This design was run with modified .lib files in place of the original ASAP7 PDK's. Gate delays, capacitances and power were changed (see the excerpt below), so these are not the results of the original ASAP7. The PDK's .lef, .gds and wire RC files are unchanged.

===== config.mk =====
export PLATFORM = asap7
export DESIGN_NAME = pc_sequencer_flat
export DESIGN_NICKNAME = d
export VERILOG_FILES = /design/src/rtl/pc_sequencer_pkg.sv /design/src/rtl/pc_sequencer_if.sv /design/src/rtl/pc_sequencer_redirect_arbiter.sv /design/src/rtl/pc_sequencer.sv /design/src/flat_wrapper.sv
export SDC_FILE = /design/constraint.sdc
export NUM_CORES = 1
export LEC_CHECK = 0
export ABC_CLOCK_PERIOD_IN_PS = 380
export BUFFER_PORTS_ARGS = -buffer_cell BUFx2_ASAP7_75t_R
export CAP_MARGIN = 5
export CORE_MARGIN = 1
export CORE_UTILIZATION = 30
export CORNER = TC
export DETAILED_ROUTE_END_ITERATION = 7
export MAX_ROUTING_LAYER = M5
export SLEW_MARGIN = 20
export SYNTH_ARGS = -nofsm -noshare
export SYNTH_HDL_FRONTEND = slang
export SYNTH_SLANG_ARGS = --single-unit
export TC_NLDM_LIB_FILES = /design/modified/asap7sc7p5t_AO_RVT_TT_nldm_211120.lib /design/modified/asap7sc7p5t_INVBUF_RVT_TT_nldm_220122.lib /design/modified/asap7sc7p5t_OA_RVT_TT_nldm_211120.lib /design/modified/asap7sc7p5t_SIMPLE_RVT_TT_nldm_211120.lib /design/modified/asap7sc7p5t_SEQ_RVT_TT_nldm_220123.lib

===== constraint.sdc =====
# times in ps, capacitances in fF
create_clock -name pcs_clk -period 380 [get_ports pcs_clk]
set_input_delay 38 -clock pcs_clk [delete_from_list [all_inputs] [get_ports pcs_clk]]
set_output_delay 38 -clock pcs_clk [all_outputs]
set_load 1 [all_outputs]

===== src/rtl/pc_sequencer_pkg.sv =====
// Shared definitions for the fetch sequencer: PC width, FSM encodings,
// default vectors and the redirect descriptor passed from the arbiter.
package pc_sequencer_pkg;

    localparam int PC_WIDTH = 32;

    localparam logic [PC_WIDTH-1:0] DEF_RESET_VECTOR = 32'h0000_0000;
    localparam logic [PC_WIDTH-1:0] DEF_EXC_VECTOR   = 32'h0000_0180;

    localparam logic [2:0] S_RESET = 3'd0;
    localparam logic [2:0] S_BOOT  = 3'd1;
    localparam logic [2:0] S_RUN   = 3'd2;
    localparam logic [2:0] S_FLUSH = 3'd3;
    localparam logic [2:0] S_HALT  = 3'd4;

    typedef struct packed {
        logic                valid;
        logic [PC_WIDTH-1:0] target;
        logic                misalign;
    } redirect_t;

    function automatic logic [PC_WIDTH-1:0] align_word(input logic [PC_WIDTH-1:0] addr);
        return {addr[PC_WIDTH-1:2], 2'b00};
    endfunction

endpackage


===== src/rtl/pc_sequencer_if.sv =====
// Request/command bundle between hazard/branch logic (master) and the
// fetch sequencer (slave) that drives prog_counter.
interface pc_sequencer_if;
    import pc_sequencer_pkg::*;

    logic                pcs_i_stall;
    logic                pcs_i_exc_req;
    logic                pcs_i_br_req;
    logic [PC_WIDTH-1:0] pcs_i_br_target;
    logic                pcs_i_jmp_req;
    logic [PC_WIDTH-1:0] pcs_i_jmp_target;
    logic                pcs_i_halt;
    logic                pcs_o_ce;
    logic                pcs_o_change_pc;
    logic [PC_WIDTH-1:0] pcs_o_pc;
    logic                pcs_o_flush;
    logic                pcs_o_misalign;
    logic                pcs_o_halted;

    modport master (
        output pcs_i_stall, pcs_i_exc_req, pcs_i_br_req, pcs_i_br_target,
               pcs_i_jmp_req, pcs_i_jmp_target, pcs_i_halt,
        input  pcs_o_ce, pcs_o_change_pc, pcs_o_pc, pcs_o_flush,
               pcs_o_misalign, pcs_o_halted
    );

    modport slave (
        input  pcs_i_stall, pcs_i_exc_req, pcs_i_br_req, pcs_i_br_target,
               pcs_i_jmp_req, pcs_i_jmp_target, pcs_i_halt,
        output pcs_o_ce, pcs_o_change_pc, pcs_o_pc, pcs_o_flush,
               pcs_o_misalign, pcs_o_halted
    );

endinterface


===== src/rtl/pc_sequencer_redirect_arbiter.sv =====
// Combinational priority select of redirect requests: exception > branch > jump.
// The chosen target is word-aligned; misalign flags a raw target with low bits set.
module pc_sequencer_redirect_arbiter
    import pc_sequencer_pkg::*;
#(
    parameter logic [PC_WIDTH-1:0] EXC_VECTOR = DEF_EXC_VECTOR
) (
    input  logic                exc_req,
    input  logic                br_req,
    input  logic [PC_WIDTH-1:0] br_target,
    input  logic                jmp_req,
    input  logic [PC_WIDTH-1:0] jmp_target,
    output redirect_t           redirect
);

    logic [PC_WIDTH-1:0] raw_target;

    // NOTE: every combinational output gets a default first so no path leaves it unassigned (no latch).
    always_comb begin
        raw_target = '0;
        if (exc_req)      raw_target = EXC_VECTOR;
        else if (br_req)  raw_target = br_target;
        else if (jmp_req) raw_target = jmp_target;

        redirect.valid    = exc_req | br_req | jmp_req;
        redirect.target   = align_word(raw_target);
        redirect.misalign = redirect.valid && (raw_target[1:0] != 2'b00);
    end

endmodule


===== src/rtl/pc_sequencer.sv =====
// Fetch sequencer: boots the PC, stalls on hazards, applies arbitrated redirects
// with a timed pipeline flush, and parks in HALT until reset.
module pc_sequencer
    import pc_sequencer_pkg::*;
#(
    parameter logic [PC_WIDTH-1:0] RESET_VECTOR = DEF_RESET_VECTOR,
    parameter logic [PC_WIDTH-1:0] EXC_VECTOR   = DEF_EXC_VECTOR,
    parameter int                  FLUSH_CYCLES = 2
) (
    input  logic           pcs_clk,
    input  logic           pcs_rst,
    pc_sequencer_if.slave  bus
);

    localparam int CNT_W = (FLUSH_CYCLES > 1) ? $clog2(FLUSH_CYCLES) : 1;

    logic [2:0]          state;
    logic [CNT_W-1:0]    flush_cnt;
    logic                ce, change_pc, flush, misalign, halted;
    logic [PC_WIDTH-1:0] pc;
    logic                in_run, in_flush;
    redirect_t           redir;

    assign in_run   = (state == S_RUN);
    assign in_flush = (state == S_FLUSH);

    // During a flush only an exception may redirect; the other requests come from squashed work.
    pc_sequencer_redirect_arbiter #(.EXC_VECTOR(EXC_VECTOR)) u_arbiter (
        .exc_req    (bus.pcs_i_exc_req & (in_run | in_flush)),
        .br_req     (bus.pcs_i_br_req & in_run),
        .br_target  (bus.pcs_i_br_target),
        .jmp_req    (bus.pcs_i_jmp_req & in_run),
        .jmp_target (bus.pcs_i_jmp_target),
        .redirect   (redir)
    );

    // NOTE: sequential state uses non-blocking assignments so every register sees pre-edge values.
    always_ff @(posedge pcs_clk) begin
        if (!pcs_rst) begin
            state     <= S_RESET;
            flush_cnt <= '0;
            ce        <= 1'b0;
            change_pc <= 1'b0;
            pc        <= RESET_VECTOR;
            flush     <= 1'b1;
            misalign  <= 1'b0;
            halted    <= 1'b0;
        end else begin
            change_pc <= 1'b0;
            misalign  <= 1'b0;
            case (state)
                S_RESET: begin
                    state     <= S_BOOT;
                    change_pc <= 1'b1;
                    pc        <= RESET_VECTOR;
                    ce        <= 1'b1;
                    flush     <= 1'b1;
                end
                S_BOOT: begin
                    state <= S_RUN;
                    ce    <= 1'b1;
                    flush <= 1'b0;
                end
                S_RUN, S_FLUSH: begin
                    if (redir.valid) begin
                        state     <= (FLUSH_CYCLES == 1) ? S_RUN : S_FLUSH;
                        flush_cnt <= CNT_W'(FLUSH_CYCLES - 1);
                        change_pc <= 1'b1;
                        pc        <= redir.target;
                        misalign  <= redir.misalign;
                        ce        <= 1'b1;
                        flush     <= 1'b1;
                    end else if (in_flush) begin
                        // The redirect cycle counts as the first flush cycle.
                        ce <= 1'b1;
                        if (flush_cnt == '0) begin
                            state <= S_RUN;
                            flush <= 1'b0;
                        end else begin
                            flush_cnt <= flush_cnt - CNT_W'(1);
                            flush     <= 1'b1;
                        end
                    end else if (bus.pcs_i_halt) begin
                        state  <= S_HALT;
                        ce     <= 1'b0;
                        flush  <= 1'b0;
                        halted <= 1'b1;
                    end else begin
                        ce    <= ~bus.pcs_i_stall;
                        flush <= 1'b0;
                    end
                end
                S_HALT: begin
                    ce     <= 1'b0;
                    flush  <= 1'b0;
                    halted <= 1'b1;
                end
                default: state <= S_RESET;
            endcase
        end
    end

    assign bus.pcs_o_ce        = ce;
    assign bus.pcs_o_change_pc = change_pc;
    assign bus.pcs_o_pc        = pc;
    assign bus.pcs_o_flush     = flush;
    assign bus.pcs_o_misalign  = misalign;
    assign bus.pcs_o_halted    = halted;

endmodule


===== src/flat_wrapper.sv =====
// flat-port wrapper written by rule: the top's interface ports become plain ports
module pc_sequencer_flat import pc_sequencer_pkg::*;
#(
    parameter logic [PC_WIDTH-1:0] RESET_VECTOR = DEF_RESET_VECTOR,
    parameter logic [PC_WIDTH-1:0] EXC_VECTOR   = DEF_EXC_VECTOR,
    parameter int                  FLUSH_CYCLES = 2
)
  (pcs_clk, pcs_rst, bus_pcs_i_stall, bus_pcs_i_exc_req, bus_pcs_i_br_req, bus_pcs_i_br_target, bus_pcs_i_jmp_req, bus_pcs_i_jmp_target, bus_pcs_i_halt, bus_pcs_o_ce, bus_pcs_o_change_pc, bus_pcs_o_pc, bus_pcs_o_flush, bus_pcs_o_misalign, bus_pcs_o_halted);
  pc_sequencer_if bus_i ();
  input  logic pcs_clk;
  input  logic pcs_rst;
  input wire logic [$bits(bus_i.pcs_i_stall)-1:0] bus_pcs_i_stall;
  input wire logic [$bits(bus_i.pcs_i_exc_req)-1:0] bus_pcs_i_exc_req;
  input wire logic [$bits(bus_i.pcs_i_br_req)-1:0] bus_pcs_i_br_req;
  input wire logic [$bits(bus_i.pcs_i_br_target)-1:0] bus_pcs_i_br_target;
  input wire logic [$bits(bus_i.pcs_i_jmp_req)-1:0] bus_pcs_i_jmp_req;
  input wire logic [$bits(bus_i.pcs_i_jmp_target)-1:0] bus_pcs_i_jmp_target;
  input wire logic [$bits(bus_i.pcs_i_halt)-1:0] bus_pcs_i_halt;
  output wire logic [$bits(bus_i.pcs_o_ce)-1:0] bus_pcs_o_ce;
  output wire logic [$bits(bus_i.pcs_o_change_pc)-1:0] bus_pcs_o_change_pc;
  output wire logic [$bits(bus_i.pcs_o_pc)-1:0] bus_pcs_o_pc;
  output wire logic [$bits(bus_i.pcs_o_flush)-1:0] bus_pcs_o_flush;
  output wire logic [$bits(bus_i.pcs_o_misalign)-1:0] bus_pcs_o_misalign;
  output wire logic [$bits(bus_i.pcs_o_halted)-1:0] bus_pcs_o_halted;
  assign bus_i.pcs_i_stall = bus_pcs_i_stall;
  assign bus_i.pcs_i_exc_req = bus_pcs_i_exc_req;
  assign bus_i.pcs_i_br_req = bus_pcs_i_br_req;
  assign bus_i.pcs_i_br_target = bus_pcs_i_br_target;
  assign bus_i.pcs_i_jmp_req = bus_pcs_i_jmp_req;
  assign bus_i.pcs_i_jmp_target = bus_pcs_i_jmp_target;
  assign bus_i.pcs_i_halt = bus_pcs_i_halt;
  assign bus_pcs_o_ce = bus_i.pcs_o_ce;
  assign bus_pcs_o_change_pc = bus_i.pcs_o_change_pc;
  assign bus_pcs_o_pc = bus_i.pcs_o_pc;
  assign bus_pcs_o_flush = bus_i.pcs_o_flush;
  assign bus_pcs_o_misalign = bus_i.pcs_o_misalign;
  assign bus_pcs_o_halted = bus_i.pcs_o_halted;
  pc_sequencer #(.RESET_VECTOR(RESET_VECTOR), .EXC_VECTOR(EXC_VECTOR), .FLUSH_CYCLES(FLUSH_CYCLES)) u_core (.pcs_clk(pcs_clk), .pcs_rst(pcs_rst), .bus(bus_i));
endmodule

===== asap7_excerpts/config.mk =====
# Excerpt of asap7/config.mk
# A value set with ?= is a default, which the design's own settings replace.
export DONT_USE_CELLS          = *x1p*_ASAP7* *xp*_ASAP7*
export DONT_USE_CELLS          += SDF* ICG*
export IO_PLACER_H             ?= M4
export IO_PLACER_V             ?= M5
export PLACE_DENSITY ?= 0.60
export MIN_ROUTING_LAYER       ?= M2
export MIN_CLK_ROUTING_LAYER   ?= M4
export MAX_ROUTING_LAYER       ?= M7

===== asap7_excerpts/tech.lef =====
# Excerpt of asap7/lef/asap7_tech_1x_201209.lef
LAYER M1
  TYPE ROUTING ;
  DIRECTION VERTICAL ;
  PITCH 0.036 ;
  WIDTH 0.018 ;
END M1
LAYER M2
  TYPE ROUTING ;
  DIRECTION HORIZONTAL ;
  WIDTH 0.018 ;
  PITCH 0.045 0.036 ;
END M2
LAYER M3
  TYPE ROUTING ;
  DIRECTION VERTICAL ;
  PITCH 0.036 ;
  WIDTH 0.018 ;
END M3
LAYER M4
  TYPE ROUTING ;
  DIRECTION HORIZONTAL ;
  PITCH 0.048 ;
  WIDTH 0.024 ;
END M4
LAYER M5
  TYPE ROUTING ;
  DIRECTION VERTICAL ;
  PITCH 0.048 ;
  WIDTH 0.024 ;
END M5
LAYER M6
  TYPE ROUTING ;
  DIRECTION HORIZONTAL ;
  PITCH 0.064 ;
  WIDTH 0.032 ;
END M6
LAYER M7
  TYPE ROUTING ;
  DIRECTION VERTICAL ;
  PITCH 0.064 ;
  WIDTH 0.032 ;
  TYPE ROUTING ;
  DIRECTION VERTICAL ;
END M7
# Excerpt of asap7/lef/asap7sc7p5t_28_R_1x_220121a.lef
SITE asap7sc7p5t
  CLASS CORE ;
  SIZE 0.054 BY 0.270 ;
END asap7sc7p5t

===== asap7_excerpts/setRC.tcl =====
# Excerpt of asap7/setRC.tcl
# Resistance in kohm and capacitance in fF, per um of wire. Final timing uses extracted values instead.
set_layer_rc -layer M2 -resistance 4.62311E-02 -capacitance 1.84542E-01
set_layer_rc -layer M3 -resistance 3.63251E-02 -capacitance 1.53955E-01
set_layer_rc -layer M4 -resistance 2.03083E-02 -capacitance 1.89434E-01
set_layer_rc -layer M5 -resistance 1.93005E-02 -capacitance 1.71593E-01
set_layer_rc -layer M6 -resistance 1.18619E-02 -capacitance 1.76146E-01
set_layer_rc -layer M7 -resistance 1.25311E-02 -capacitance 1.47030E-01
set_wire_rc -signal -resistance 3.23151E-02 -capacitance 1.73323E-01
set_wire_rc -clock -resistance 5.13971E-02 -capacitance 1.44549E-01

===== asap7_excerpts/modified/cells.lib =====
/* modified .lib (not the original values) */
/* An excerpt, not the whole library; the values are the modified ones that the flow read. It holds,
   for a selection of cell families, the type with the most instances after synthesis of the first
   run. It also covers part of the worst setup path after layout of the first run. Some of that
   path's arcs have their delay table, with only the index points near the path's slews and loads.
   Of an arc's conditions, only those that set its delay on the path are kept. The other tables are
   samples, cut to their first index points. All files have the units and conditions of the first.
   Everything else is left out. */
/* /design/modified/asap7sc7p5t_AO_RVT_TT_nldm_211120.lib (modified) */
library (asap7sc7p5t_AO_RVT_TT_nldm_211120) {
  delay_model : table_lookup;
  capacitive_load_unit (1,ff);
  leakage_power_unit : "1pW";
  time_unit : "1ps";
  voltage_unit : "1V";
  nom_voltage : 0.7;
  lu_table_template (delay_template_7x7_x1) {
    variable_1 : input_net_transition;
    variable_2 : total_output_net_capacitance;
  }
  power_lut_template (power_template_7x7_x1) {
    variable_1 : input_transition_time;
    variable_2 : total_output_net_capacitance;
  }
  cell (AO221x2_ASAP7_75t_R) {
    area : 0.16038;
    pin (Y) {
      direction : output;
      function : "(A1 * A2) + (B1 * B2) + (C)";
      timing () {
        related_pin : "B2";
        timing_sense : positive_unate;
        timing_type : combinational;
        when : "(A1 * !A2 * B1 * !C)";
        cell_rise (delay_template_7x7_x1) {
          index_1 ("40, 80");
          index_2 ("2.88, 5.76");
          values ( \
            "64.0957, 75.3541", \
            "75.7515, 87.2402" \
          );
        }
      }
    }
    pin (A1) {
      direction : input;
      capacitance : 0.504344;
    }
    pin (A2) {
      direction : input;
      capacitance : 0.467733;
    }
    pin (B1) {
      direction : input;
      capacitance : 0.553788;
    }
    pin (B2) {
      direction : input;
      capacitance : 0.518646;
    }
    pin (C) {
      direction : input;
      capacitance : 0.514973;
    }
  }
  cell (AO22x1_ASAP7_75t_R) {
    area : 0.13122;
    leakage_power () {
      value : 74.579;
    }
    pin (Y) {
      direction : output;
      function : "(A1 * A2) + (B1 * B2)";
      internal_power () {
        related_pin : "B2";
        when : "(!A1 * !A2 * B1)";
        rise_power (power_template_7x7_x1) {
          index_1 ("5, 10, 20");
          index_2 ("0.72, 1.44");
          values ( \
            "0.111011, 0.115561", \
            "0.107984, 0.11207", \
            "0.102868, 0.105557" \
          );
        }
      }
    }
    pin (A1) {
      direction : input;
      capacitance : 0.399416;
    }
    pin (A2) {
      direction : input;
      capacitance : 0.437176;
    }
    pin (B1) {
      direction : input;
      capacitance : 0.424717;
    }
    pin (B2) {
      direction : input;
      capacitance : 0.453083;
    }
  }
  cell (AO32x2_ASAP7_75t_R) {
    area : 0.13122;
    pin (Y) {
      direction : output;
      function : "(A1 * A2 * A3) + (B1 * B2)";
      timing () {
        related_pin : "B2";
        timing_sense : positive_unate;
        timing_type : combinational;
        when : "(A1 * A2 * !A3 * B1)";
        cell_fall (delay_template_7x7_x1) {
          index_1 ("20, 40, 80");
          index_2 ("1.44, 2.88, 5.76");
          values ( \
            "64.6128, 71.1066, 81.4771", \
            "75.5027, 81.8979, 92.2523", \
            "95.0923, 101.728, 112.151" \
          );
        }
      }
    }
    pin (A1) {
      direction : input;
      capacitance : 0.543987;
    }
    pin (A2) {
      direction : input;
      capacitance : 0.445822;
    }
    pin (A3) {
      direction : input;
      capacitance : 0.496475;
    }
    pin (B1) {
      direction : input;
      capacitance : 0.475576;
    }
    pin (B2) {
      direction : input;
      capacitance : 0.429438;
    }
  }
}
/* /design/modified/asap7sc7p5t_INVBUF_RVT_TT_nldm_220122.lib (modified) */
library (asap7sc7p5t_INVBUF_RVT_TT_nldm_211120) {
  lu_table_template (delay_template_7x7_x1) {
    variable_1 : input_net_transition;
    variable_2 : total_output_net_capacitance;
  }
  power_lut_template (power_template_7x7_x1) {
    variable_1 : input_transition_time;
    variable_2 : total_output_net_capacitance;
  }
  cell (BUFx2_ASAP7_75t_R) {
    area : 0.0729;
    leakage_power () {
      value : 64.1202;
    }
    pin (Y) {
      direction : output;
      function : "A";
      timing () {
        related_pin : "A";
        timing_sense : positive_unate;
        timing_type : combinational;
        cell_rise (delay_template_7x7_x1) {
          index_1 ("5, 10, 20");
          index_2 ("1.44, 2.88, 5.76");
          values ( \
            "18.5102, 22.1343, 28.6648", \
            "20.4533, 24.0012, 30.6514", \
            "23.9843, 27.5562, 34.0579" \
          );
        }
      }
    }
    pin (A) {
      direction : input;
      capacitance : 0.673192;
    }
  }
  cell (INVx1_ASAP7_75t_R) {
    area : 0.04374;
    leakage_power () {
      value : 21.4867;
    }
    pin (Y) {
      direction : output;
      function : "!A";
      timing () {
        related_pin : "A";
        timing_sense : negative_unate;
        timing_type : combinational;
        cell_rise (delay_template_7x7_x1) {
          index_1 ("5, 10");
          index_2 ("0.72, 1.44, 2.88");
          values ( \
            "7.94322, 11.3174, 17.9118", \
            "10.0043, 13.3583, 19.9098" \
          );
        }
      }
      internal_power () {
        related_pin : "A";
        rise_power (power_template_7x7_x1) {
          index_1 ("5, 10, 20");
          index_2 ("0.72, 1.44");
          values ( \
            "0.124008, 0.127252", \
            "0.118562, 0.121623", \
            "0.116652, 0.118587" \
          );
        }
      }
    }
    pin (A) {
      direction : input;
      capacitance : 0.626127;
    }
  }
}
/* /design/modified/asap7sc7p5t_OA_RVT_TT_nldm_211120.lib (modified) */
library (asap7sc7p5t_OA_RVT_TT_nldm_211120) {
  lu_table_template (delay_template_7x7_x1) {
    variable_1 : input_net_transition;
    variable_2 : total_output_net_capacitance;
  }
  cell (OA21x2_ASAP7_75t_R) {
    area : 0.10206;
    leakage_power () {
      value : 140.479;
    }
    pin (Y) {
      direction : output;
      function : "(A1 * B) + (A2 * B)";
      timing () {
        related_pin : "A1";
        timing_sense : positive_unate;
        timing_type : combinational;
        cell_rise (delay_template_7x7_x1) {
          index_1 ("5, 10");
          index_2 ("1.44, 2.88");
          values ( \
            "30.5006, 35.8334", \
            "32.6998, 38.029" \
          );
        }
      }
    }
    pin (A1) {
      direction : input;
      capacitance : 0.599059;
    }
    pin (A2) {
      direction : input;
      capacitance : 0.631682;
    }
    pin (B) {
      direction : input;
      capacitance : 0.618466;
    }
  }
}
/* /design/modified/asap7sc7p5t_SIMPLE_RVT_TT_nldm_211120.lib (modified) */
library (asap7sc7p5t_SIMPLE_RVT_TT_nldm_211120) {
  lu_table_template (delay_template_7x7_x1) {
    variable_1 : input_net_transition;
    variable_2 : total_output_net_capacitance;
  }
  cell (AND2x2_ASAP7_75t_R) {
    area : 0.08748;
    leakage_power () {
      value : 62.9101;
    }
    pin (Y) {
      direction : output;
      function : "(A * B)";
      timing () {
        related_pin : "A";
        timing_sense : positive_unate;
        timing_type : combinational;
        cell_rise (delay_template_7x7_x1) {
          index_1 ("5, 10");
          index_2 ("1.44, 2.88, 5.76");
          values ( \
            "26.6854, 31.6061, 40.1555", \
            "28.3488, 33.2547, 41.837" \
          );
        }
      }
    }
    pin (A) {
      direction : input;
      capacitance : 0.546158;
    }
    pin (B) {
      direction : input;
      capacitance : 0.594744;
    }
  }
  cell (NAND2x2_ASAP7_75t_R) {
    area : 0.1458;
    pin (Y) {
      direction : output;
      function : "(!A) + (!B)";
      timing () {
        related_pin : "A";
        timing_sense : negative_unate;
        timing_type : combinational;
        cell_rise (delay_template_7x7_x1) {
          index_1 ("20, 40, 80");
          index_2 ("1.44, 2.88");
          values ( \
            "25.3467, 30.2778", \
            "34.3284, 40.9591", \
            "46.8229, 56.1837" \
          );
        }
      }
    }
    pin (A) {
      direction : input;
      capacitance : 1.63374;
    }
    pin (B) {
      direction : input;
      capacitance : 1.73359;
    }
  }
  cell (NAND3x1_ASAP7_75t_R) {
    area : 0.16038;
    leakage_power () {
      value : 59.6629;
    }
    pin (Y) {
      direction : output;
      function : "(!A) + (!B) + (!C)";
    }
    pin (A) {
      direction : input;
      capacitance : 1.09954;
    }
    pin (B) {
      direction : input;
      capacitance : 1.07128;
    }
    pin (C) {
      direction : input;
      capacitance : 1.0268;
    }
  }
  cell (NOR2x1_ASAP7_75t_R) {
    area : 0.08748;
    leakage_power () {
      value : 68.9328;
    }
    pin (Y) {
      direction : output;
      function : "(!A * !B)";
    }
    pin (A) {
      direction : input;
      capacitance : 1.08147;
    }
    pin (B) {
      direction : input;
      capacitance : 1.09855;
    }
  }
  cell (NOR2x2_ASAP7_75t_R) {
    area : 0.1458;
    pin (Y) {
      direction : output;
      function : "(!A * !B)";
      timing () {
        related_pin : "A";
        timing_sense : negative_unate;
        timing_type : combinational;
        cell_fall (delay_template_7x7_x1) {
          index_1 ("20, 40");
          index_2 ("11.52, 23.04");
          values ( \
            "30.1021, 48.406", \
            "37.0357, 55.7109" \
          );
        }
      }
    }
    pin (A) {
      direction : input;
      capacitance : 2.08525;
    }
    pin (B) {
      direction : input;
      capacitance : 2.2149;
    }
  }
  cell (OR3x1_ASAP7_75t_R) {
    area : 0.08748;
    leakage_power () {
      value : 90.8836;
    }
    pin (Y) {
      direction : output;
      function : "(A) + (B) + (C)";
      timing () {
        related_pin : "A";
        timing_sense : positive_unate;
        timing_type : combinational;
        cell_rise (delay_template_7x7_x1) {
          index_1 ("5, 10");
          index_2 ("0.72, 1.44, 2.88");
          values ( \
            "22.0858, 27.1659, 36.82", \
            "24.8675, 29.9379, 39.6073" \
          );
        }
      }
    }
    pin (A) {
      direction : input;
      capacitance : 0.644745;
    }
    pin (B) {
      direction : input;
      capacitance : 0.602838;
    }
    pin (C) {
      direction : input;
      capacitance : 0.603149;
    }
  }
  cell (TIELOx1_ASAP7_75t_R) {
    area : 0.04374;
    leakage_power () {
      value : 0.943686;
    }
    pin (L) {
      direction : output;
      function : "0";
    }
  }
}
/* /design/modified/asap7sc7p5t_SEQ_RVT_TT_nldm_220123.lib (modified) */
library (asap7sc7p5t_SEQ_RVT_TT_nldm_220123) {
  lu_table_template (delay_template_7x7) {
    variable_1 : input_net_transition;
    variable_2 : total_output_net_capacitance;
  }
  power_lut_template (passive_power_template_7x1) {
    variable_1 : input_transition_time;
  }
  cell (DFFHQNx1_ASAP7_75t_R) {
    area : 0.2916;
    leakage_power () {
      value : 144.734;
    }
    pin (QN) {
      direction : output;
      function : "IQN";
    }
    pin (CLK) {
      direction : input;
      capacitance : 0.59342;
      internal_power () {
        when : "(!D * !QN)";
        fall_power (passive_power_template_7x1) {
          index_1 ("5, 10, 20");
          values ( \
            "0.413163, 0.410692, 0.406444" \
          );
        }
      }
    }
    pin (D) {
      direction : input;
      capacitance : 0.698528;
    }
    ff (IQN,IQNN) {
      clocked_on : "CLK";
      next_state : "!D";
    }
  }
  cell (DFFHQNx2_ASAP7_75t_R) {
    area : 0.30618;
    pin (QN) {
      direction : output;
      function : "IQN";
      timing () {
        related_pin : "CLK";
        timing_sense : non_unate;
        timing_type : rising_edge;
        cell_fall (delay_template_7x7) {
          index_1 ("40, 80");
          index_2 ("2.88, 5.76");
          values ( \
            "106.88, 120.506", \
            "118.213, 131.84" \
          );
        }
      }
    }
    pin (CLK) {
      direction : input;
      capacitance : 0.593574;
    }
    pin (D) {
      direction : input;
      capacitance : 0.698786;
    }
    ff (IQN,IQNN) {
      clocked_on : "CLK";
      next_state : "!D";
    }
  }
}

Results with the modified .lib:
## The excerpt's cells in the synthesized netlist of the first run

Cells by type:

| cell type | count | total area (µm²) |
|---|---|---|
| INVx1 | 41 | 1.793 |
| DFFHQNx1 | 39 | 11.372 |
| AO22x1 | 29 | 3.805 |
| AO32x2 | 20 | 2.624 |
| BUFx2 | 12 | 0.875 |
| OA21x2 | 8 | 0.816 |
| OR3x1 | 5 | 0.437 |
| AND2x2 | 3 | 0.262 |
| NOR2x1 | 2 | 0.175 |
| AO221x2 | 1 | 0.160 |
| NAND3x1 | 1 | 0.160 |
| NAND2x2 | 1 | 0.146 |
| NOR2x2 | 1 | 0.146 |
| TIELOx1 | 1 | 0.044 |
| other types (17) | 38 | 4.549 |
| all cells | 202 | 27.367 |

## Cell delays on the worst setup path of the routed design of the first run

With extracted wires. A load is pins plus wire; the timer also models wire resistance, so a delay can differ from the table's value at that load.

| launch | value |
|---|---|
| kind | flip-flop to flip-flop |
| clock arrival at the launching flip-flop | 62.5 ps |

Arcs:

| cell type | arc | transitions | wire delay to the input (ps) | input transition (ps) | output load (fF) | cell delay (ps) |
|---|---|---|---|---|---|---|
| DFFHQNx2 | CLK->QN | rise->fall | 0.0 | 45.6 | 5.18 | 119.2 |
| NAND2x2 | A->Y | fall->rise | 0.3 | 57.6 | 2.17 | 43.8 |
| AO221x2 | B2->Y | rise->rise | 0.2 | 43.9 | 3.34 | 66.9 |
| NOR2x2 | A->Y | rise->fall | 0.3 | 37.8 | 17.27 | 41.3 |
| AO32x2 | B2->Y | fall->fall | 9.2 | 76.9 | 0.76 | 90.4 |

| at the end point | value |
|---|---|
| arrival time | 434.1 ps |
| required time | 442.2 ps |
| path slack | 8.1 ps |

Results with the modified .lib:
==> reports/qor.json, run 1 <==
{
  "initial_utilization": {"value": 0.305},
  "nFillCells": {"value": 500},
  "routability_congestion_estimate_from_global_placement": {"value": 0.533},
  "hpwl": {"value": 511, "unit": "microns"},
  "final_hold_fails": {"value": 0},
  "grt_overflow": {"value": 0},
  "layout-area-overhead-vs-synth": {"value": 35.6, "unit": "%"},
  "maxClockFrequency": {"value": 2690, "unit": "MHz"},
  "slew_headroom": {"value": 0.695},
  "routedLengthm2": {"value": 273, "unit": "microns"},
  "final_util": {"value": 0.413},
  "n_antenna_cell": {"value": 0},
  "grt_pass1_vias": {"value": 2312},
  "clock_transition_at_path_regs": {"value": 46, "unit": "ps"},
  "postRouteAntennaNets": {"value": 0},
  "final_max_slew_viol_count": {"value": 0},
  "cap_viol_max_count": {"value": 0},
  "worst-path-buf-inv": {"value": 0},
  "drt-total-wl": {"value": 661, "unit": "microns"},
  "synthesis.instances": {"value": 202},
  "cts.path.max_buffers": {"value": 2},
  "clk_latency": {"value": 63, "unit": "ps"},
  "critical_path_peak_fanout": {"value": 28},
  "status": {"value": "completed"},
  "die_area": {"value": 133, "unit": "sq um"},
  "timing.critical_path.from_type": {"value": "register"},
  "yosys.cell_types.count": {"value": 31},
  "post-route-period-util": {"value": 0.979},
  "finalWorstPathRequiredPeriod": {"value": 372, "unit": "ps"},
  "worst_path_max_delay_cell": {"value": "DFFHQNx2_ASAP7_75t_R"},
  "synth-seq-cells": {"value": 39},
  "slowest_delay": {"value": 119, "unit": "ps"},
  "power_leakage": {"value": 0.0192, "unit": "uW"},
  "io_pins": {"value": 108},
  "power.total": {"value": 227, "unit": "uW"},
  "via_count": {"value": 2316},
  "cts_htree_levels": {"value": 2},
  "postSynthAreaPerCell": {"value": 0.135, "unit": "sq um"},
  "crit_arrival": {"value": 434, "unit": "ps"},
  "synth_sequential_area_ratio": {"value": 0.416},
  "yosys_warnings": {"value": 1},
  "share_of_final_layout_standard_cells_stronger_than_drive_strength_1": {"value": 0.557},
  "worst-endpoint-required": {"value": 442, "unit": "ps"},
  "drt_pre_antenna_iters": {"value": 3},
  "tritoncts": {"value": "built"},
  "cts_root_buffer": {"value": "BUFx2_ASAP7_75t_R"},
  "wl_per_cell": {"value": 1.74, "unit": "microns"},
  "detailedRoute.firstIterationViolations": {"value": 50},
  "portBuffers": {"value": 105},
  "routed_m3_length": {"value": 272, "unit": "microns"},
  "netlist_area": {"value": 27.4, "unit": "sq um"},
  "grt_max_degree": {"value": 41},
  "crit_family": {"value": "compound AO/OA/AOI/OAI gates"},
  "power_density": {"value": 6130, "unit": "nW/um^2"},
  "cts_buffers": {"value": 5},
  "m4_wirelength": {"value": 66, "unit": "microns"},
  "cts_hold_buffers": {"value": 0},
  "nets": {"value": 379},
  "worst-slew-pin-transition": {"value": 97.5, "unit": "ps"},
  "setup-violations-final": {"value": 0},
  "finalSetupTns": {"value": 0, "unit": "ps"},
  "tritoncts_num_sinks": {"value": 39},
  "cell_chain_critical_path": {"value": "NAND2x2 -> AO221x2 -> NOR2x2 -> AO32x2"},
  "grt_pass1_wl": {"value": 1.06, "unit": "mm"},
  "rrSetupSlack": {"value": 8, "unit": "ps"},
  "worstHoldPathType": {"value": "input port to register"},
  "drcViolationCount": {"value": 0},
  "post_drt_via_cell_ratio": {"value": 6.11},
  "power.ir.vdd_worst": {"value": 1760, "unit": "uV"},
  "die_height": {"value": 11.6, "unit": "microns"},
  "critical_path_class": {"value": "register to register"},
  "placementRows": {"value": 35},
  "crit_path_end_kind": {"value": "register"},
  "gr-usage-all-layers": {"value": 0.0792},
  "core_area": {"value": 89.8, "unit": "sq um"},
  "die-width": {"value": 11.6, "unit": "microns"},
  "clock-skew-final": {"value": 6.49, "unit": "ps"}
}
-- routing by layer --
layer,part of all wire,GRT usage,vias to the layer above
M1,-,-,941
M2,0.41,0.136,1164
M3,0.41,0.107,152
M4,0.10,0.0294,59
M5,0.074,0.0277,0
M6,0,-,0
M7,0,-,-
-- registers in the layout, indices dropped and copies added, names as in the netlist --
register	count
u_core.bus.pcs_o_flush	1
u_core.state	3
u_core.bus.pcs_o_change_pc	1
u_core.bus.pcs_o_halted	1
u_core.bus.pcs_o_pc	30
u_core.bus.pcs_o_ce	1
u_core.flush_cnt	1
u_core.bus.pcs_o_misalign	1
-- logic make-up (layout without fill, tap and decap cells) --
family,count (synthesis),count (layout),synth area share
AOI/OAI and AO/OA,80,80,0.369
buffers and inverters,62,168,0.133
DFF,39,39,0.416
and+or+nand+nor,20,20,0.0810
other,1,2,0.00160
-- final cells by class --
class | count | area [sq um] | area share
multi-input combinational | 100 | 12.3 | 0.332
timing repair buffer | 117 | 8.82 | 0.238
tap | 70 | 2.04 | 0.0550
sequential | 39 | 11.4 | 0.307
clock inverter | 3 | 0.160 | 0.00432
tie | 2 | 0.0875 | 0.00236
clock buffer | 5 | 0.365 | 0.00982
inverter | 43 | 1.92 | 0.0519
-- power breakdown --
part           total, uW  internal [uW]  switching, uW
combinational       69.0           33.1           35.9
clock               60.2           13.8           46.4
sequential          98.2           94.7           3.42
-- repair_timing --
item | CTS | global route
endpoints found under the setup margin | 16 | 20
pin swaps | 0 | 2
resized for setup | 1 | 1
setup buffers | 0 | 1
-- through the flow --
| step | std cells | hold slack (ps) | setup slack, ps | instance area [sq um] |
|---|---|---|---|---|
| finish | 379 | 24.0 | 8.10 | 37.1 |
| global route | 379 | 20.7 | -0.229 | 37.1 |
| CTS | 378 | 21.7 | 5.92 | 37.0 |
| detailed placement | 370 | 102 | 7.98 | 36.5 |
| global placement | 370 | 102 | 16.1 | 36.5 |
| floorplan | 203 | 67.4 | 28.7 | 27.4 |
-- synthesized netlist by cell type, drive strengths merged --
cell,n,area share
AND2,4,0.015
AND4,1,0.0037
AND5,1,0.011
AO21,1,0.0032
AO22,29,0.14
AO221,3,0.017
AO32,28,0.13
AOI21,1,0.0043
AOI211,1,0.0064
BUF,19,0.063
DFFHQN,39,0.42
INV,43,0.070
NAND2,2,0.0085
NAND3,1,0.0059
NOR2,3,0.012
OA21,8,0.030
OA211,5,0.021
OA22,1,0.0053
OAI21,3,0.013
OR2,3,0.0096
OR3,5,0.016
TIELO,1,0.0016
-- worst register-to-register path: stages (launching register included) --
cell and delay [ps]:
DFFHQNx2_ASAP7_75t_R 119, NAND2x2_ASAP7_75t_R 44, AO221x2_ASAP7_75t_R 67, NOR2x2_ASAP7_75t_R 42, AO32x2_ASAP7_75t_R 100
-- final timing paths --
kind,endpoint,startpoint,depth (start not counted)
worst max-delay path,u_core.bus.pcs_o_pc[5],u_core.state[1],4
worst min-delay path,u_core.bus.pcs_o_pc[14],bus_pcs_i_jmp_target[14],3
worst max register to register,u_core.bus.pcs_o_pc[5],u_core.state[1],4
worst min register to register,u_core.bus.pcs_o_halted,u_core.bus.pcs_o_halted,2
-- layout by cell type (no fill, tap or decap), types with 2 or more instances in the layout --
cell,count
BUFx2_ASAP7_75t_R,110
NOR2x1_ASAP7_75t_R,2
AND2x2_ASAP7_75t_R,3
OAI21x1_ASAP7_75t_R,3
OA21x2_ASAP7_75t_R,8
INVx3_ASAP7_75t_R,2
DFFHQNx2_ASAP7_75t_R,2
AO32x2_ASAP7_75t_R,20
AO221x1_ASAP7_75t_R,2
BUFx3_ASAP7_75t_R,10
OA211x2_ASAP7_75t_R,5
OR3x1_ASAP7_75t_R,5
TIELOx1_ASAP7_75t_R,2
AO32x1_ASAP7_75t_R,8
BUFx6f_ASAP7_75t_R,2
INVx1_ASAP7_75t_R,43
AO22x1_ASAP7_75t_R,29
DFFHQNx1_ASAP7_75t_R,37
OR2x2_ASAP7_75t_R,3
No activity file was read; power rests on OpenSTA's default activity.
==> run 2: changes to the inputs <==
--- a/config.mk
+++ b/config.mk
@@ -5,7 +5,7 @@
 export SDC_FILE = /design/constraint.sdc
 export NUM_CORES = 1
 export LEC_CHECK = 0
-export ABC_CLOCK_PERIOD_IN_PS = 380
+export ABC_CLOCK_PERIOD_IN_PS = 350
 export BUFFER_PORTS_ARGS = -buffer_cell BUFx2_ASAP7_75t_R
 export CAP_MARGIN = 5
 export CORE_MARGIN = 1
==> constraint.sdc (replaced) <==
# times in ps, capacitances in fF
create_clock -name pcs_clk -period 350 [get_ports pcs_clk]
set_input_delay 35 -clock pcs_clk [delete_from_list [all_inputs] [get_ports pcs_clk]]
set_output_delay 35 -clock pcs_clk [all_outputs]
set_load 1 [all_outputs]
Results with the modified .lib:
==> run 2 against run 1 <==
Effect of this change: the flow now finishes with violations (setup timing); critical path type unchanged; maximum frequency grew 5.4%; clock skew is 0.34 ps lower; largest power group unchanged; global-route usage hardly changed; core utilization increased by 1.8 points; register-to-register slack lost 11 ps; critical path depth is 1 higher.
==> reports/qor.json, run 2 (synthesis results as in run 1) <==
{
  "die_area": {"value": 133, "unit": "sq um", "change": "unchanged"},
  "share_of_final_layout_standard_cells_stronger_than_drive_strength_1": {"value": 0.648, "change": "was 0.557"},
  "wl_per_cell": {"value": 1.78, "unit": "microns", "change": "was 1.74 microns"},
  "critical_path_class": {"value": "register to register", "change": "unchanged"},
  "tritoncts": {"value": "built", "change": "unchanged"},
  "status": {"value": "finished with violations", "change": "was completed"},
  "placed_cell_area": {"value": 36.9, "unit": "sq um", "change": "was 36.5 sq um"},
  "clock_transition_at_path_regs": {"value": 45, "unit": "ps", "change": "was 46 ps"},
  "timing.critical_path.from_type": {"value": "register", "change": "unchanged"},
  "design_area": {"value": 38.7, "unit": "sq um", "change": "was 37.1 sq um"},
  "io_pins": {"value": 108, "change": "unchanged"},
  "cts_root_buffer": {"value": "BUFx2_ASAP7_75t_R", "change": "unchanged"},
  "routed_m3_length": {"value": 291, "unit": "microns", "change": "was 272 microns"},
  "via_count": {"value": 2384, "change": "was 2316"},
  "cts.path.max_buffers": {"value": 2, "change": "unchanged"},
  "clock-skew-final": {"value": 6.15, "unit": "ps", "change": "was 6.49 ps"},
  "drt-total-wl": {"value": 690, "unit": "microns", "change": "was 661 microns"},
  "tritoncts_num_sinks": {"value": 39, "change": "unchanged"},
  "register_area": {"value": 11.4, "unit": "sq um", "change": "unchanged"},
  "crit_arrival": {"value": 414, "unit": "ps", "change": "was 434 ps"},
  "routedLengthm2": {"value": 277, "unit": "microns", "change": "was 273 microns"},
  "largest_register_ffs": {"value": 30, "change": "unchanged"},
  "worst-slew-pin-transition": {"value": 99.4, "unit": "ps", "change": "was 97.5 ps"},
  "grt_pass1_wl": {"value": 1.07, "unit": "mm", "change": "was 1.06 mm"},
  "nFillCells": {"value": 519, "change": "was 500"},
  "power.total": {"value": 257, "unit": "uW", "change": "was 227 uW"},
  "routability_congestion_estimate_from_global_placement": {"value": 0.548, "change": "was 0.533"},
  "nets": {"value": 389, "change": "was 379"},
  "dr.max_layer_used": {"value": "M5", "change": "unchanged"},
  "die-width": {"value": 11.6, "unit": "microns", "change": "unchanged"},
  "core_area": {"value": 89.8, "unit": "sq um", "change": "unchanged"},
  "detailedRoute.firstIterationViolations": {"value": 41, "change": "was 50"},
  "failing_checks": {"value": "setup timing"},
  "power.ir.vdd_worst": {"value": 1630, "unit": "uV", "change": "was 1760 uV"},
  "postRouteAntennaNets": {"value": 0, "change": "unchanged"},
  "final_max_slew_viol_count": {"value": 0, "change": "unchanged"},
  "power_density": {"value": 6640, "unit": "nW/um^2", "change": "was 6130 nW/um^2"},
  "placementRows": {"value": 35, "change": "unchanged"},
  "final_cell_mix": {"value": "BUFx2_ASAP7_75t_R, INVx1_ASAP7_75t_R, DFFHQNx1_ASAP7_75t_R", "change": "unchanged"},
  "m4_wirelength": {"value": 62, "unit": "microns", "change": "was 66 microns"},
  "n_antenna_cell": {"value": 0, "change": "unchanged"},
  "initial_utilization": {"value": 0.305, "change": "unchanged"},
  "drcViolationCount": {"value": 0, "change": "unchanged"},
  "drt_pre_antenna_iters": {"value": 4, "change": "was 3"},
  "worstHoldPathType": {"value": "input port to register", "change": "unchanged"},
  "layout-area-overhead-vs-synth": {"value": 41.5, "unit": "%", "change": "was 35.6%"},
  "setup-violations-final": {"value": 12, "change": "was 0"},
  "hpwl": {"value": 509, "unit": "microns", "change": "was 511 microns"},
  "slew_headroom": {"value": 0.689, "change": "was 0.695"},
  "worst-endpoint-required": {"value": 411, "unit": "ps", "change": "was 442 ps"},
  "die_height": {"value": 11.6, "unit": "microns", "change": "unchanged"},
  "grt_overflow": {"value": 0, "change": "unchanged"},
  "post-route-period-util": {"value": 1.01, "change": "was 0.979"},
  "finalWorstPathRequiredPeriod": {"value": 353, "unit": "ps", "change": "was 372 ps"},
  "critical_path_peak_fanout": {"value": 14, "change": "was 28"},
  "portBuffers": {"value": 105, "change": "unchanged"},
  "post_drt_via_cell_ratio": {"value": 6.14, "change": "was 6.11"},
  "setup_ws": {"value": -2.74, "unit": "ps", "change": "was 8.10 ps"},
  "clk_latency": {"value": 62, "unit": "ps", "change": "was 63 ps"},
  "crit_path_end_kind": {"value": "register", "change": "unchanged"},
  "grt_pass1_vias": {"value": 2391, "change": "was 2312"},
  "cap_viol_max_count": {"value": 0, "change": "unchanged"},
  "final_hold_fails": {"value": 0, "change": "unchanged"},
  "gr-usage-all-layers": {"value": 0.0795, "change": "was 0.0792"},
  "mostFrequentLayoutCell": {"value": "BUFx2_ASAP7_75t_R", "change": "unchanged"},
  "maxClockFrequency": {"value": 2830, "unit": "MHz", "change": "was 2690 MHz"},
  "cts_htree_levels": {"value": 2, "change": "unchanged"},
  "power_leakage": {"value": 0.0214, "unit": "uW", "change": "was 0.0192 uW"},
  "cts_buffers": {"value": 5, "change": "unchanged"},
  "multiInputGateArea": {"value": 12.8, "unit": "sq um", "change": "was 12.3 sq um"},
  "grt_max_degree": {"value": 41, "change": "unchanged"},
  "rsz0062_at_grt": {"value": "yes"}
}
[run 2: changes by cell type in the layout (fill, tap and decap cells not counted), sizes merged]
| cell | delta |
|---|---|
| NOR2 | +1 |
| INV | -1 |
| BUF | +9 |
[run 2: cell type report]
cell class	count	area share
inverters	43	0.0497
clock inverters	2	0.00339
multi-input cells	101	0.330
repair buffers	126	0.258
tie cells	2	0.00226
clock buffers	5	0.00941
flip-flops and latches	39	0.294
well taps	70	0.0527
[run 2: through the flow]
stage                     worst slack (ps)  TNS (ps)  cells  hold WS (ps)  utilization
after floorplan                       15.2         0    203          64.4            -
after global placement               -2.48     -39.8    374           101        0.411
after detailed placement             -4.66     -84.3    374           102        0.411
after CTS                            -3.63     -41.2    382          21.1        0.419
after global routing                 -11.7      -240    388          18.4        0.431
final                                -2.74     -29.3    388          22.2        0.431
[run 2: critical path, stage by stage, from the launching register on]
cell and delay (ps):
DFFHQNx2_ASAP7_75t_R 111, BUFx3_ASAP7_75t_R 35, NAND2x2_ASAP7_75t_R 19, AO221x2_ASAP7_75t_R 72, NOR2x2_ASAP7_75t_R 37, AO32x2_ASAP7_75t_R 75
[run 2: path summary, 6_finish.rpt]
check	start	endpoint	slack [ps]	depth (start not counted)
worst max-delay path	u_core.state[1]	u_core.bus.pcs_o_pc[27]	-3	5
worst min register to register	u_core.bus.pcs_o_halted	u_core.bus.pcs_o_halted	100	2
worst max register to register	u_core.state[1]	u_core.bus.pcs_o_pc[27]	-3	5
worst min-delay path	bus_pcs_i_jmp_target[13]	u_core.bus.pcs_o_pc[13]	22	3
[run 2: what timing repair did]
action                     in CTS  in global routing
setup endpoints to repair      29                 30
gates resized for setup         5                 31
hold buffers                    0                  0
gates cloned                    2                  2
pin swaps                       4                  6
setup buffers                   0                  4
[run 2: report_power, final]
part | total [uW] | leakage (uW) | switching [uW] | internal, uW
logic | 86.7 | 0.0157 | 43.3 | 43.3
clock network | 64.3 | 0.000214 | 49.6 | 14.7
registers | 106 | 0.00550 | 3.30 | 103
total | 257 | 0.0214 | 96.2 | 161
[run 2: layer usage]
layer / vias up / GRT usage
M7: - / -
M6: 0 / -
M5: 0 / 0.0289
M4: 58 / 0.0238
M3: 145 / 0.112
M2: 1220 / 0.136
M1: 961 / -
==> run 3: changes to the inputs <==
--- a/config.mk
+++ b/config.mk
@@ -12,6 +12,7 @@
 export CORE_UTILIZATION = 30
 export CORNER = TC
 export DETAILED_ROUTE_END_ITERATION = 7
+export GPL_TIMING_DRIVEN = 0
 export MAX_ROUTING_LAYER = M5
 export SLEW_MARGIN = 20
 export SYNTH_ARGS = -nofsm -noshare
Results with the modified .lib:
==> run 3 against run 2 <==
Effect of this change: the run now ends clean; critical endpoint is now u_core.bus.pcs_o_pc[26]; largest cell class unchanged; wire length increased by 0.14%; largest power group unchanged; critical path depth is 1 higher; flip-flop and latch count is the same.
==> reports/qor.json, run 3 (synthesis results as in run 1) <==
{
  "cts_buffers": {"value": 5, "change": "unchanged"},
  "cts_htree_levels": {"value": 2, "change": "unchanged"},
  "cap_viol_max_count": {"value": 0, "change": "unchanged"},
  "portBuffers": {"value": 105, "change": "unchanged"},
  "final_cell_count_without_fillers": {"value": 394, "change": "was 388"},
  "slowest_delay": {"value": 91, "unit": "ps", "change": "was 111 ps"},
  "m4_wirelength": {"value": 64, "unit": "microns", "change": "was 62 microns"},
  "setup-violations-final": {"value": 0, "change": "was 12"},
  "worst_hold_path.endpoint": {"value": "u_core.bus.pcs_o_pc[15]", "change": "was u_core.bus.pcs_o_pc[13]"},
  "crit_arrival": {"value": 387, "unit": "ps", "change": "was 414 ps"},
  "worstHoldPathType": {"value": "input port to register", "change": "unchanged"},
  "cts.path.max_buffers": {"value": 2, "change": "unchanged"},
  "drt-total-wl": {"value": 691, "unit": "microns", "change": "was 690 microns"},
  "rsz0062_at_grt": {"value": "yes", "change": "unchanged"},
  "slew_headroom": {"value": 0.809, "change": "was 0.689"},
  "drt_pre_antenna_iters": {"value": 4, "change": "unchanged"},
  "final_cell_mix": {"value": "BUFx2_ASAP7_75t_R, INVx1_ASAP7_75t_R, DFFHQNx1_ASAP7_75t_R", "change": "unchanged"},
  "routedLengthm2": {"value": 288, "unit": "microns", "change": "was 277 microns"},
  "post-route-period-util": {"value": 0.987, "change": "was 1.01"},
  "power.ir.vdd_worst": {"value": 2160, "unit": "uV", "change": "was 1630 uV"},
  "mostFrequentLayoutCell": {"value": "BUFx2_ASAP7_75t_R", "change": "unchanged"},
  "grt_pass1_vias": {"value": 2404, "change": "was 2391"},
  "grt_pass1_wl": {"value": 1.08, "unit": "mm", "change": "was 1.07 mm"},
  "wl_per_cell": {"value": 1.75, "unit": "microns", "change": "was 1.78 microns"},
  "largest_register_ffs": {"value": 30, "change": "unchanged"},
  "detailedRoute.firstIterationViolations": {"value": 51, "change": "was 41"},
  "finalWorstPathRequiredPeriod": {"value": 346, "unit": "ps", "change": "was 353 ps"},
  "nFillCells": {"value": 503, "change": "was 519"},
  "clock_transition_at_path_regs": {"value": 45, "unit": "ps", "change": "about the same"},
  "share_of_final_layout_standard_cells_stronger_than_drive_strength_1": {"value": 0.599, "change": "was 0.648"},
  "tritoncts": {"value": "built", "change": "unchanged"},
  "worst_hold_path.num_cells": {"value": 3, "change": "unchanged"},
  "status": {"value": "completed", "change": "was finished with violations"},
  "clk_latency": {"value": 62, "unit": "ps", "change": "about the same"},
  "timing.rr.end": {"value": "u_core.bus.pcs_o_pc[26]", "change": "was u_core.bus.pcs_o_pc[27]"},
  "maxClockFrequency": {"value": 2890, "unit": "MHz", "change": "was 2830 MHz"},
  "grt_overflow": {"value": 0, "change": "unchanged"},
  "finalSetupTns": {"value": 0, "unit": "ps", "change": "was -29.3 ps"},
  "crit_path_end_kind": {"value": "register", "change": "unchanged"},
  "critical_path_class": {"value": "register to register", "change": "unchanged"},
  "final_hold_fails": {"value": 0, "change": "unchanged"},
  "r2r_start": {"value": "u_core.state[1]", "change": "unchanged"},
  "worst-endpoint-required": {"value": 392, "unit": "ps", "change": "was 411 ps"},
  "cts_root_buffer": {"value": "BUFx2_ASAP7_75t_R", "change": "unchanged"},
  "worst_hold_slack": {"value": 21.1, "unit": "ps", "change": "was 22.2 ps"},
  "power_density": {"value": 6620, "unit": "nW/um^2", "change": "was 6640 nW/um^2"},
  "placementRows": {"value": 35, "change": "unchanged"},
  "routability_congestion_estimate_from_global_placement": {"value": 0.544, "change": "was 0.548"},
  "routed_m3_length": {"value": 285, "unit": "microns", "change": "was 291 microns"},
  "cell_chain_critical_path": {"value": "BUFx6f -> INVx5 -> AND4x2 -> BUFx3 -> AO22x2 -> AO32x2", "change": "was BUFx3 -> NAND2x2 -> AO221x2 -> NOR2x2 -> AO32x2"},
  "dr.max_layer_used": {"value": "M5", "change": "unchanged"},
  "n_antenna_cell": {"value": 0, "change": "unchanged"},
  "gr-usage-all-layers": {"value": 0.0807, "change": "was 0.0795"},
  "cts_hold_buffers": {"value": 0, "change": "unchanged"},
  "io_pins": {"value": 108, "change": "unchanged"},
  "hpwl": {"value": 524, "unit": "microns", "change": "was 509 microns"},
  "die_height": {"value": 11.6, "unit": "microns", "change": "unchanged"},
  "timing.critical_path.from_type": {"value": "register", "change": "unchanged"},
  "clock-skew-final": {"value": 5.55, "unit": "ps", "change": "was 6.15 ps"},
  "via_count": {"value": 2358, "change": "was 2384"},
  "power_leakage": {"value": 0.0208, "unit": "uW", "change": "was 0.0214 uW"},
  "layout-area-overhead-vs-synth": {"value": 41.7, "unit": "%", "change": "was 41.5%"},
  "r2r.worst_path.cells": {"value": 6, "change": "was 5"},
  "core_area": {"value": 89.8, "unit": "sq um", "change": "unchanged"},
  "drcViolationCount": {"value": 0, "change": "unchanged"},
  "initial_utilization": {"value": 0.305, "change": "unchanged"},
  "worst_path_max_delay_cell": {"value": "DFFHQNx1_ASAP7_75t_R", "change": "was DFFHQNx2_ASAP7_75t_R"},
  "critical_path_peak_fanout": {"value": 5, "change": "was 14"},
  "tritoncts_num_sinks": {"value": 39, "change": "unchanged"},
  "die_area": {"value": 133, "unit": "sq um", "change": "unchanged"},
  "final_util": {"value": 0.432, "change": "was 0.431"},
  "die-width": {"value": 11.6, "unit": "microns", "change": "unchanged"},
  "postRouteAntennaNets": {"value": 0, "change": "unchanged"},
  "post_drt_via_cell_ratio": {"value": 5.98, "change": "was 6.14"},
  "setup_ws": {"value": 4.49, "unit": "ps", "change": "was -2.74 ps"},
  "rrSetupSlack": {"value": 4, "unit": "ps", "change": "was -3 ps"},
  "worst-slew-pin-transition": {"value": 61.2, "unit": "ps", "change": "was 99.4 ps"},
  "hp-start": {"value": "bus_pcs_i_jmp_target[15]", "change": "was bus_pcs_i_jmp_target[13]"},
  "dpl_worst_slack": {"value": -9.23, "unit": "ps", "change": "was -4.66 ps"},
  "grt_max_degree": {"value": 12, "change": "was 41"},
  "final_max_slew_viol_count": {"value": 0, "change": "unchanged"},
  "post-place-cells": {"value": 378, "change": "was 374"},
  "nets": {"value": 394, "change": "was 389"}
}
==> run 3: cell types whose count changed in the layout (fill, tap and decap cells not counted), moves of 2 or more <==
cell                previous run  this run
AO22x1_ASAP7_75t_R             7        23
BUFx2_ASAP7_75t_R            110       117
INVx3_ASAP7_75t_R              2         0
AO22x2_ASAP7_75t_R            22         6
==> run 3: worst max path at each step <==
stage	startpoint	to	slack, ps	depth (start not counted)
after floorplan	u_core.state[2]	u_core.bus.pcs_o_pc[10]	15	5
after global placement	u_core.state[2]	u_core.bus.pcs_o_pc[9]	-9	5
after detailed placement	u_core.state[2]	u_core.bus.pcs_o_pc[4]	-9	5
after CTS	u_core.state[1]	u_core.bus.pcs_o_pc[28]	0.9	6
after global routing	u_core.state[1]	u_core.bus.pcs_o_pc[9]	-3	6
final	u_core.state[1]	u_core.bus.pcs_o_pc[26]	4	6
==> run 3: cell type report <==
| class | count | area (sq um) | share of cell area |
|---|---|---|---|
| clock buffer | 5 | 0.365 | 0.00940 |
| multi-input combinational | 100 | 12.4 | 0.320 |
| timing repair buffer | 113 | 8.41 | 0.217 |
| clock inverter | 3 | 0.160 | 0.00414 |
| inverter | 43 | 1.95 | 0.0504 |
| buffer | 19 | 1.97 | 0.0508 |
| tie | 2 | 0.0875 | 0.00226 |
| sequential | 39 | 11.4 | 0.294 |
| tap | 70 | 2.04 | 0.0526 |
==> run 3: power by group <==
group	leakage, uW	internal (uW)	switching, uW
combinational	0.0151	42.9	43.1
clock	0.000214	14.7	50.5
sequential	0.00546	103	2.94
total	0.0208	160	96.5
==> run 3: through the flow <==
| step | instance area [sq um] | total power, uW |
|---|---|---|
| detailed placement | 37.1 | 191 |
| finish | 38.8 | 257 |
| global route | 38.8 | 269 |
| global placement | 37.1 | 190 |
| CTS | 38.0 | 256 |
| floorplan | 27.4 | 164 |
==> run 3: timing repair <==
action | 4_1_cts | 5_1_grt
pin swaps | 1 | 5
setup buffers | 4 | 3
endpoints found under the hold margin | 0 | 0
cloned | 0 | 1
gates resized for setup | 3 | 15
endpoints found under the setup margin | 20 | 28
==> run 3: critical path, delay by kind of cell (launching register included) <==
kind,cells,cell delay [ps]
flip-flops,1,91
AO/OA/AOI/OAI,2,85
buffers and inverters,3,77
AND/OR/NAND/NOR,1,70
==> run 3: per-layer routing <==
layer	vias up	GRT usage
M4	56	0.0253
M2	1187	0.139
M1	971	-
M3	144	0.115
M7	-	-
M6	0	-
M5	0	0.0256
